--- config.mk ---
export PLATFORM = ihp-sg13g2
export DESIGN_NAME = axi_inval_bcast
export DESIGN_NICKNAME = d
export VERILOG_FILES = /design/src/rtl/axi_inval_bcast.sv
export SDC_FILE = /design/constraint.sdc
export NUM_CORES = 1
export LEC_CHECK = 0
export BUFFER_PORTS_ARGS = -buffer_cell sg13g2_buf_2
export CAP_MARGIN = 20
export CORE_MARGIN = 22
export CORE_UTILIZATION = 52
export CTS_CLUSTER_DIAMETER = 150
export DETAILED_ROUTE_END_ITERATION = 6
export HOLD_SLACK_MARGIN = 0.02
export PLACE_DENSITY = 0.7
export SETUP_SLACK_MARGIN = 0.5
export SKIP_LAST_GASP = 1
export SYNTH_ARGS = -nofsm -noshare
export SYNTH_HDL_FRONTEND = slang
export SYNTH_SLANG_ARGS = --single-unit
--- constraint.sdc ---
create_clock -name clk_i -period 5.1 [get_ports clk_i]
set_input_delay 1.275 -clock clk_i [delete_from_list [all_inputs] [get_ports clk_i]]
set_output_delay 1.275 -clock clk_i [all_outputs]
set_load 0.03 [all_outputs]
--- src/rtl/axi_inval_bcast.sv ---
// axi_inval_bcast: forwards upstream AW requests downstream and, for every
// burst accepted while coherence is enabled, broadcasts L1 line invalidations
// covering the written byte region to the enabled harts, in push order.
module axi_inval_bcast #(
  parameter int unsigned AddrWidth   = 64,
  parameter int unsigned L1LineWidth = 16,
  parameter int unsigned MaxTxns     = 4,
  parameter int unsigned NrHarts     = 2
) (
  input  logic                 clk_i,
  input  logic                 rst_i,
  input  logic [NrHarts-1:0]   en_i,
  input  logic                 slv_aw_valid_i,
  output logic                 slv_aw_ready_o,
  input  logic [AddrWidth-1:0] slv_aw_addr_i,
  input  logic [7:0]           slv_aw_len_i,
  input  logic [2:0]           slv_aw_size_i,
  input  logic [1:0]           slv_aw_burst_i,
  output logic                 mst_aw_valid_o,
  input  logic                 mst_aw_ready_i,
  output logic [AddrWidth-1:0] mst_aw_addr_o,
  output logic [7:0]           mst_aw_len_o,
  output logic [2:0]           mst_aw_size_o,
  output logic [1:0]           mst_aw_burst_o,
  output logic [NrHarts-1:0]   inval_valid_o,
  input  logic [NrHarts-1:0]   inval_ready_i,
  output logic [AddrWidth-1:0] inval_addr_o,
  output logic                 busy_o
);

  localparam int unsigned PtrW = (MaxTxns > 1) ? $clog2(MaxTxns) : 1;
  localparam int unsigned CntW = $clog2(MaxTxns + 1);
  localparam logic [AddrWidth-1:0] LineStep = AddrWidth'(L1LineWidth);
  localparam logic [AddrWidth-1:0] LineMask = ~(LineStep - AddrWidth'(1));

  typedef enum logic {IDLE, ISSUE} state_e;

  state_e                 state_q, state_d;
  logic [CntW-1:0]        count_q, count_d;
  logic [PtrW-1:0]        wr_ptr_q, wr_ptr_d, rd_ptr_q, rd_ptr_d;
  logic [AddrWidth-1:0]   cur_q, cur_d, last_q, last_d;
  logic [NrHarts-1:0]     mask_q, mask_d, pend_q, pend_d, pend_left;

  logic [AddrWidth-1:0]   first_mem [MaxTxns];
  logic [AddrWidth-1:0]   last_mem  [MaxTxns];
  logic [NrHarts-1:0]     mask_mem  [MaxTxns];

  logic                   gate, push, pop;
  logic [AddrWidth-1:0]   beat_bytes, burst_bytes, region_bytes, base;
  logic [AddrWidth-1:0]   first_line, last_line;

  function automatic logic [PtrW-1:0] ptr_inc(input logic [PtrW-1:0] p);
    return (p == PtrW'(MaxTxns - 1)) ? '0 : p + PtrW'(1);
  endfunction

  // AW pass-through, gated only when coherence is on and the queue is full
  always_comb begin
    gate           = (en_i == '0) || (count_q != CntW'(MaxTxns));
    mst_aw_valid_o = slv_aw_valid_i && gate;
    slv_aw_ready_o = mst_aw_ready_i && gate;
    mst_aw_addr_o  = slv_aw_addr_i;
    mst_aw_len_o   = slv_aw_len_i;
    mst_aw_size_o  = slv_aw_size_i;
    mst_aw_burst_o = slv_aw_burst_i;
    push           = slv_aw_valid_i && slv_aw_ready_o && (en_i != '0);
    pop            = (state_q == IDLE) && (count_q != '0);
  end

  // Byte region touched by the incoming burst, reduced to first/last line
  always_comb begin
    beat_bytes  = AddrWidth'(1) << slv_aw_size_i;
    burst_bytes = (AddrWidth'(slv_aw_len_i) + AddrWidth'(1)) << slv_aw_size_i;
    case (slv_aw_burst_i)
      2'd0: begin
        region_bytes = beat_bytes;
        base         = slv_aw_addr_i & ~(beat_bytes - AddrWidth'(1));
      end
      2'd2: begin
        region_bytes = burst_bytes;
        base         = slv_aw_addr_i & ~(burst_bytes - AddrWidth'(1));
      end
      default: begin
        region_bytes = burst_bytes;
        base         = slv_aw_addr_i & ~(beat_bytes - AddrWidth'(1));
      end
    endcase
    first_line = base & LineMask;
    last_line  = (base + region_bytes - AddrWidth'(1)) & LineMask;
  end

  // Queue pointer and occupancy bookkeeping
  always_comb begin
    wr_ptr_d = push ? ptr_inc(wr_ptr_q) : wr_ptr_q;
    rd_ptr_d = pop  ? ptr_inc(rd_ptr_q) : rd_ptr_q;
    count_d  = count_q;
    if (push && !pop)      count_d = count_q + CntW'(1);
    else if (!push && pop) count_d = count_q - CntW'(1);
  end

  // Queue storage; contents need no reset since occupancy gates every read
  always_ff @(posedge clk_i) begin
    if (push) begin
      first_mem[wr_ptr_q] <= first_line;
      last_mem[wr_ptr_q]  <= last_line;
      mask_mem[wr_ptr_q]  <= en_i;
    end
  end

  // Engine: walk each popped entry line by line until every masked hart acked
  always_comb begin
    state_d   = state_q;
    cur_d     = cur_q;
    last_d    = last_q;
    mask_d    = mask_q;
    pend_d    = pend_q;
    pend_left = pend_q & ~inval_ready_i;
    case (state_q)
      IDLE: begin
        if (pop) begin
          state_d = ISSUE;
          cur_d   = first_mem[rd_ptr_q];
          last_d  = last_mem[rd_ptr_q];
          mask_d  = mask_mem[rd_ptr_q];
          pend_d  = mask_mem[rd_ptr_q];
        end
      end
      ISSUE: begin
        if (pend_left == '0) begin
          if (cur_q == last_q) begin
            state_d = IDLE;
            pend_d  = '0;
          end else begin
            cur_d  = cur_q + LineStep;
            pend_d = mask_q;
          end
        end else begin
          pend_d = pend_left;
        end
      end
    endcase
  end

  // State registers with synchronous reset discarding all queued work
  always_ff @(posedge clk_i) begin
    if (rst_i) begin
      state_q  <= IDLE;
      count_q  <= '0;
      wr_ptr_q <= '0;
      rd_ptr_q <= '0;
      cur_q    <= '0;
      last_q   <= '0;
      mask_q   <= '0;
      pend_q   <= '0;
    end else begin
      state_q  <= state_d;
      count_q  <= count_d;
      wr_ptr_q <= wr_ptr_d;
      rd_ptr_q <= rd_ptr_d;
      cur_q    <= cur_d;
      last_q   <= last_d;
      mask_q   <= mask_d;
      pend_q   <= pend_d;
    end
  end

  // Outputs come straight from registered engine state
  always_comb begin
    inval_valid_o = (state_q == ISSUE) ? pend_q : '0;
    inval_addr_o  = cur_q;
    busy_o        = (count_q != '0) || (state_q != IDLE);
  end

endmodule

==> impl_metrics.tcl, run 1 <==
set metrics [dict create \
    p_per_area_mw_per_mm2 233 \
    status "finished with violations" \
    yosys.area_share.simple_pct 14.8 \
    grt_first_pass_wirelength_um 219000 \
    synth_compound_area_share_pct 10.2 \
    synth_top_area_share_pct 47.2 \
    drive_above_1_share_pct 8.70 \
    violations "fanout limit" \
    die_area_sq_mm 0.157 \
    die_height_um 396 \
    cts_tree "built" \
    grt_pass1_vias 28100 \
    synthTopCellsByArea "dfrbpq_1, mux2_1, mux4_1" \
    hold_class "reg2reg" \
    period_share_pct 88.3 \
    num_vias 28300 \
    muxShareOfSynthArea_pct 18.1 \
    max_slew_margin_pct 67.1 \
    required_ps 5300 \
    fin_nets 4510 \
    wl_per_cell_um 34.1 \
    syn2layout_area_growth_pct 15.4 \
    critPathArrivalTime_ps 4700 \
    drv_slew 0 \
    synth_seq_area_share_pct 47.2 \
    max_cap_viol_count 0 \
    wl_metal2_um 72700 \
    min_period_ps 4500 \
    crit_type "in2reg" \
    place_ws_ps -18.8 \
    drv_fanout 2 \
    via_per_inst 6.39 \
    num_rows 93 \
    grt_setup_unrepaired "no" \
    drt_wl_total_um 151000 \
    fmax_ghz 0.222 \
    route.metal4.wl_um 7320 \
    synth_area_leader_cell "dfrbpq_1" \
    clk_latency_ps 350 \
    syn_area_sq_mm 0.0646 \
    dr_wl_metal3_um 70200 \
    final_cell_mix "dfrbpq_1, tiehi, mux2_1" \
    avgSynthCellArea_sq_um 18.0 \
    leakagePower_nw 3510 \
    antenna_found_initial 0 \
    path_max_fanout 6 \
    grt-ovfl-total 0 \
    grt_max_degree 17 \
    clockBufferDepth 3 \
    hold_viol_final 0 \
    cts_htree_levels 4 \
    utilization_pct 60.3 \
    seqCellArea_sq_mm 0.0305 \
    cts_root_buf "buf_16" \
    power_mw 17.3 \
    timing.final.ws_setup_ps 598 \
    fp.coreArea_sq_mm 0.124 \
    endpoint_kind "flip-flop" \
    start_kind "primary input" \
    gp_congestion 0.567 \
    synth-seq-cells 622 \
    dp_hpwl_um 122000 \
    clkTransAtPathRegs_ps 20 \
    grt_use_total_pct 12.1 \
    synth_xor_area_share_pct 2.43 \
    final_area_sq_mm 0.0745 \
    firstDrtPassIters 5 \
    synth_ff_type "dfrbpq_1" \
    skew_ps 23.9 \
    drt-initial-drc-count 1863 \
    die_w_um 396 \
    synth_comb_area_leader "multiplexers" \
    ys_types 40 \
    cts_buffers 96 \
    fillerInstances 6247 \
    finalSetupTns_ps 0 \
    drc 0 \
    taps 0 \
    portBuffers 226 \
    netlist_instances 3595 \
    postPlaceCellArea_sq_mm 0.0697 \
    worst_pin_slew_ps 826 \
    multi_input_area_sq_mm 0.0295 \
    cts_sinks 622 \
    ant_nets 0 \
    finalSetupViolCount 0 \
    ys_warn_count 1 \
    vdd_ir_drop_max_v 0.00710 \
    ioPinCount 231 \
    start_util_pct 52.2 \
]
[worst max-delay path, cell delays in order]
cell	delay (ps)
buf_2	80
buf_1	140
buf_2	140
nor2_1	50
a221oi_1	180
o21ai_1	140
or4_1	240
or4_1	260
nor3_2	170
buf_1	120
a221oi_1	110
buf_2	130
and3_1	80
or3_1	130
a221oi_1	220
and3_2	210
a221oi_1	80
buf_2	120
buf_2	110
a221oi_1	210
nand2_1	110
xnor2_1	250
mux2_1	170
[cell families after synthesis]
kind of cell | after synthesis
compound gates | 641
buf+inv | 610
other cells | 2
simple gates | 1103
flops | 622
mux | 509
xor+xnor | 108
[metal layers]
metal,GRT usage [%],share of wire (%),vias up
Metal1,-,-,14100
Metal3,20.3,47,970
Metal5,0.105,0.43,-
Metal4,0.483,4.9,26
Metal2,28.4,48,13200
[final cells by class]
| type | count | area share (%) |
|---|---|---|
| antenna | 1 | 0.00730 |
| clock buffer | 99 | 5.97 |
| clock inverter | 1 | 0.0146 |
| inverter | 93 | 0.687 |
| multi-input combinational | 2361 | 39.6 |
| sequential | 622 | 40.9 |
| tie | 626 | 6.10 |
| timing repair buffer | 625 | 6.75 |
[metrics by stage]
stage	hold slack (ps)	instances
floorplan	262	4219
global placement	272	4294
detailed placement	276	4294
CTS	283	4396
global route	293	4427
finish	283	4428
[final timing paths]
path / from / endpoint / slack (ps) / cells past startpoint
max reg2reg: inval_addr_o[52] / inval_addr_o[9] / 1660 / 14
min reg2reg: last_mem[1][41] / last_mem[1][41] / 280 / 2
max: slv_aw_len_i[1] / last_mem[2][28] / 600 / 23
min: last_mem[1][41] / last_mem[1][41] / 280 / 2
[where the power goes]
group          internal, mW  switching (mW)
Clock                  2.79            1.46
Sequential             8.14           0.638
Combinational          1.95            2.34
Total                  12.9            4.45
[Yosys cell counts, types with 3 or more instances]
master    instances
nand4_1          52
or4_1             5
xor2_1           58
nand2_1         349
nor4_1           36
buf_2            49
nand2b_1         43
buf_8             9
nor3_1           78
or3_1            15
nand2_2           3
a221oi_1         47
a21oi_1         187
o21ai_1         223
or2_1            37
and3_1           32
nand3b_1         11
dfrbpq_1        622
and2_1           83
nor3_2            4
nor4_2            5
buf_4            15
and4_1           16
mux2_1          387
nand3_1          99
xnor2_1          50
mux4_1          122
inv_1            90
a21oi_2           6
nor2_1          207
a21o_1          102
buf_1           443
inv_2             3
a22oi_1          76
nor2b_1          25
[sequential cells by signal (all words and copies together), names as in the netlist, 3 cells and up, named ones only]
signal,flops
first_mem,240
last_mem,240
inval_addr_o,60
last_q,60
mask_mem,8
count_q,3
[what timing repair did]
| item | CTS | global route |
|---|---|---|
| pin swaps | 1 | 27 |
| hold buffers | 0 | 0 |
| setup buffers | 2 | 31 |
| endpoints found under the setup margin | 37 | 186 |
| gates resized for setup | 0 | 19 |
Power figures use the tool's default switching activity.
==> inputs of run 2 (changes only) <==
ABC_AREA = 1   (was not set)
==> run 2 against run 1 <==
  * Synthesized cell count increased by 26%
  * Combinational power increased by 28%
  * Largest cell class unchanged
  * Sequential share of layout area fell by 1.1 points
  * Core utilization rose by 2.4 points
  * Global-route usage is 0.64 points higher
  * Critical path type unchanged
  * The run still ends with fanout limit unresolved
  * Via count is 17% higher
  * Critical endpoint is now last_mem[3][2]
==> impl_metrics.tcl, run 2 <==
set metrics [dict create \
    wl_metal2_um 79500 \
    synth_ff_type "dfrbpq_1" \
    max_cap_viol_count 0 \
    cts_htree_levels 4 \
    drt_wl_total_um 158000 \
    portBuffers 226 \
    drt-initial-drc-count 2303 \
    start_kind "primary input" \
    via_per_inst 5.90 \
    path_max_fanout 4 \
    status "finished with violations" \
    period_share_pct 95.3 \
    synth_common_cells "a21oi_1, dfrbpq_1, nand2_1, o21ai_1, inv_1" \
    cts_root_buf "buf_16" \
    reg.largest.list "first_mem: 240 flops, last_mem: 240 flops" \
    antenna_found_initial 0 \
    die_height_um 396 \
    critPathArrivalTime_ps 5080 \
    synth_top_area_share_pct 47.4 \
    clockBufferDepth 3 \
    route.metal4.wl_um 9960 \
    dp_hpwl_um 125000 \
    synthTopCellsByArea "dfrbpq_1, a21oi_1, o21ai_1" \
    ys_types 40 \
    place_ws_ps -73.7 \
    critPathBufInv 33 \
    p_per_area_mw_per_mm2 250 \
    drv_slew 0 \
    required_ps 5320 \
    crit_type "in2reg" \
    avgSynthCellArea_sq_um 14.2 \
    hold_class "reg2reg" \
    grt-ovfl-total 0 \
    die_area_sq_mm 0.156 \
    final_cell_mix "dfrbpq_1, tiehi, a21oi_1" \
    finalSetupTns_ps 0 \
    syn2layout_area_growth_pct 19.1 \
    cp_slowest_cell "buf_2" \
    stdcell_count 5612 \
    firstDrtPassIters 5 \
    drc 0 \
    yosysMostFrequentCell "a21oi_1" \
    clk_latency_ps 340 \
    max_slew_margin_pct 75.3 \
    finalSetupViolCount 0 \
    leakagePower_nw 3240 \
    synth_area_leader_cell "dfrbpq_1" \
    crit_top_cell "buf_1" \
    r2r_setup_slack_ps 710 \
    num_rows 92 \
    endpoint_kind "flip-flop" \
    timing.final.ws_setup_ps 238 \
    fp.coreArea_sq_mm 0.122 \
    synth_seq_area_share_pct 47.4 \
    worst_pin_slew_ps 620 \
    cts_sinks 622 \
    start_util_pct 52.6 \
    grt_first_pass_wirelength_um 230000 \
    violations "fanout limit" \
    multi_input_area_sq_mm 0.0278 \
    syn_area_sq_mm 0.0643 \
    grt_setup_unrepaired "yes" \
    die_w_um 396 \
    diodes 0 \
    num_vias 33100 \
    hold_viol_final 0 \
    fin_nets 5696 \
    cts_buffers 95 \
    dp.cells 5339 \
    grt_use_total_pct 12.8 \
    vdd_ir_drop_max_v 0.0105 \
    fillerInstances 6503 \
    drv_fanout 1 \
    ioPinCount 231 \
    cts_tree "built" \
    grt_pass1_vias 31700 \
    synth-seq-cells 622 \
    seqCellArea_sq_mm 0.0305 \
    ant_nets 0 \
    wl_per_cell_um 28.1 \
    critPathMaxStageDelay_ps 130 \
    grt_max_degree 17 \
    drive_above_1_share_pct 12.8 \
    skew_ps 8.36 \
    dr_wl_metal3_um 67700 \
    netlist_instances 4538 \
    cpLargestDelayFamily "buffers and inverters" \
    fmax_ghz 0.206 \
    power_mw 19.2 \
    gp_congestion 0.571 \
    taps 0 \
    min_period_ps 4860 \
    clkTransAtPathRegs_ps 20 \
    ys_warn_count 1 \
]
## run 2: power breakdown
group	switching, mW	internal [mW]
logic	3.68	1.83
clock network	1.48	2.76
registers	0.708	8.70
## run 2: worst register-to-register path: cells and delay by family (launching register included)
kind / cells / stage delay (ps)
AO/OA/AOI/OAI: 3 / 290
buffers and inverters: 6 / 450
flip-flops: 1 / 270
AND/OR/NAND/NOR: 21 / 3230
## run 2: routing by layer
layer	up-vias	GRT usage (%)	share of wire (%)
Metal2	15200	31.5	50
Metal3	1209	20.0	43
Metal1	16700	-	-
Metal5	-	0.116	0.36
Metal4	33	0.578	6.3
## run 2: worst paths after layout
kind / start / end / depth (start not counted)
setup / recovery: slv_aw_len_i[2] / last_mem[3][2] / 49
hold / removal: first_mem[2][48] / first_mem[2][48] / 2
setup reg to reg: inval_addr_o[6] / inval_addr_o[63] / 30
hold reg to reg: first_mem[2][48] / first_mem[2][48] / 2
## run 2: area by class of cell
cell class | instances | area share (%)
sequential | 622 | 39.8
clock inverter | 1 | 0.00948
clock buffer | 97 | 5.75
timing repair buffer | 783 | 8.50
multi-input combinational | 2984 | 36.4
inverter | 499 | 3.63
tie | 626 | 5.94
## run 2: what timing repair did
item | CTS | global route
setup buffers | 102 | 73
setup endpoints to repair | 73 | 168
hold buffers | 0 | 0
resized for setup | 22 | 164
pin swaps | 25 | 67
## run 2: metrics by stage
| step | utilization (%) | cell area, sq um | hold slack [ps] |
|---|---|---|---|
| after floorplan | - | 68800 | 262 |
| after global placement | 57.2 | 69900 | 273 |
| after detailed placement | 57.2 | 69900 | 281 |
| after CTS | 61.5 | 75200 | 288 |
| after global routing | 62.6 | 76500 | 297 |
| final | 62.6 | 76500 | 286 |
## run 2: kinds of logic (layout without fill, tap and decap cells)
group	after synthesis	count (layout)	share of synthesized area [%]
AO/OA/AOI/OAI	1266	1266	18.5
XOR/XNOR	153	153	3.46
buffers and inverters	930	1380	10.1
flip-flops	622	622	47.4
multiplexers	41	41	1.16
other	2	626	0.0226
AND/OR/NAND/NOR	1524	1524	19.3
==> inputs of run 3 (changes only) <==
CORE_UTILIZATION = 46   (was 52)
PLACE_DENSITY = 0.63   (was 0.7)
TNS_END_PERCENT = 50   (was not set)
==> run 3 against run 2 <==
  * The flow finishes with violations (fanout limit, setup timing)
  * Non-clock buffer count increased by 45
  * Wire length is 2.2% higher
  * Hold slack lost 0.91 ps
  * Total power up 0.53%
==> impl_metrics.tcl, run 3 (synthesized netlist as in run 2, its figures left out) <==
set metrics [dict create \
    critPathArrivalTime_ps 5370 \
    skew_ps 18.9 \
    firstDrtPassIters 5 \
    wl_per_cell_um 28.5 \
    die_height_um 418 \
    num_vias 32900 \
    cts_buffers 95 \
    max_cap_viol_count 0 \
    stdcell_count 5657 \
    start_kind "primary input" \
    fin_nets 5741 \
    fp.coreArea_sq_mm 0.138 \
    cts_htree_levels 4 \
    die_w_um 418 \
    dp_hpwl_um 129000 \
    required_ps 5300 \
    drv_fanout 1 \
    crit_top_cell "buf_1" \
    num_rows 98 \
    grt_first_pass_wirelength_um 235000 \
    start_util_pct 46.5 \
    leakagePower_nw 4210 \
    status "finished with violations" \
    taps 0 \
    route.metal4.wl_um 8190 \
    grt_max_degree 17 \
    max_slew_margin_pct 74.7 \
    diodes 0 \
    antenna_found_initial 0 \
    ioPinCount 231 \
    crit_type "in2reg" \
    path_max_fanout 4 \
    cts_tree "built" \
    grt_use_total_pct 11.6 \
    p_per_area_mw_per_mm2 251 \
    grt_setup_unrepaired "yes" \
    reg.largest.list "first_mem: 240 flops, last_mem: 240 flops" \
    clkTransAtPathRegs_ps 30 \
    fmax_ghz 0.193 \
    dr_wl_metal3_um 69500 \
    cts_sinks 622 \
    endpoint_kind "flip-flop" \
    crit_end "last_mem[2][9]" \
    worst_pin_slew_ps 634 \
    cts_root_buf "buf_16" \
    period_share_pct 101 \
    min_period_ps 5170 \
    drt_wl_total_um 161000 \
    rr_endpoint "inval_addr_o[63]" \
    hold_viol_final 0 \
    crit_start "slv_aw_len_i[1]" \
    wl_metal2_um 83400 \
    gp_congestion 0.561 \
    worst_r2r_path_depth 30 \
    drt-initial-drc-count 2034 \
    via_per_inst 5.81 \
    cp_slowest_cell "xor2_1" \
    dp.cells 5354 \
    timing.final.ws_setup_ps -72.2 \
    grt-ovfl-total 0 \
    clk_latency_ps 350 \
    final_cell_mix "dfrbpq_1, tiehi, a21oi_1" \
    ant_nets 0 \
    clockBufferDepth 3 \
    drive_above_1_share_pct 11.9 \
    critPathMaxStageDelay_ps 270 \
    drv_slew 0 \
    grt_pass1_vias 31800 \
    die_area_sq_mm 0.175 \
    timing.rr.start "inval_addr_o[4]" \
    final_area_sq_mm 0.0766 \
    hold_class "reg2reg" \
    drc 0 \
    violations "fanout limit, setup timing" \
    finalSetupViolCount 8 \
    vdd_ir_drop_max_v 0.0122 \
    postPlaceCellArea_sq_mm 0.0700 \
    r2r_setup_slack_ps 780 \
    portBuffers 226 \
    syn2layout_area_growth_pct 19.2 \
]
## run 3: final cells by class
| type | instances | area, sq um |
|---|---|---|
| clock buffers | 97 | 4400 |
| clock inverters | 1 | 7.26 |
| fillers | 7926 | 61700 |
| inverters | 499 | 2790 |
| multi-input cells | 2984 | 27700 |
| flip-flops and latches | 622 | 30500 |
| tie cells | 626 | 4540 |
| repair buffers | 828 | 6750 |
## run 3: how the worst min path moves through the flow
stage | from | end | cells after the start
final | first_mem[0][20] | first_mem[0][20] | 2
after global routing | first_mem[2][45] | first_mem[2][45] | 2
after CTS | first_mem[0][20] | first_mem[0][20] | 2
after detailed placement | first_mem[2][40] | first_mem[2][40] | 2
after global placement | first_mem[0][20] | first_mem[0][20] | 2
after floorplan | count_q[2] | count_q[2] | 1
## run 3: per-layer routing
layer   GRT usage, %  vias to the layer above  part of all wire, %
Metal1             -                    16800                    -
Metal2          29.0                    15100                   52
Metal3          18.1                      972                   43
Metal4         0.457                       30                  5.1
Metal5             0                        -                 0.14
## run 3: critical path, delay by kind of cell
kind | cells | cell delay (ps)
buffers and inverters | 29 | 2180
and+or+nand+nor | 18 | 1100
AOI/OAI and AO/OA | 4 | 420
xor gates and xnor gates | 2 | 390
## run 3: timing repair
action	CTS	global route
setup buffers	132	73
hold buffers	0	0
resized for setup	42	96
setup endpoints to repair	80	164
pin swaps	47	43
## run 3: power breakdown
group	internal, mW	switching (mW)	total (mW)
sequential	8.70	0.723	9.42
combinational	1.84	3.74	5.58
clock	2.76	1.49	4.26
## run 3: metrics by stage
step / TNS [ps] / hold WS (ps) / total power [mW] / utilization, % / setup slack (ps)
final: -336 / 285 / 19.3 / 55.4 / -72.2
after global routing: -4300 / 299 / 20.1 / 55.4 / -277
after CTS: 0 / 289 / 19.1 / 54.7 / 489
after detailed placement: -1290 / 281 / 14.8 / 50.6 / -83.1
after global placement: -232 / 277 / 14.7 / 50.6 / -22.8
after floorplan: 0 / 262 / 12.6 / - / 497
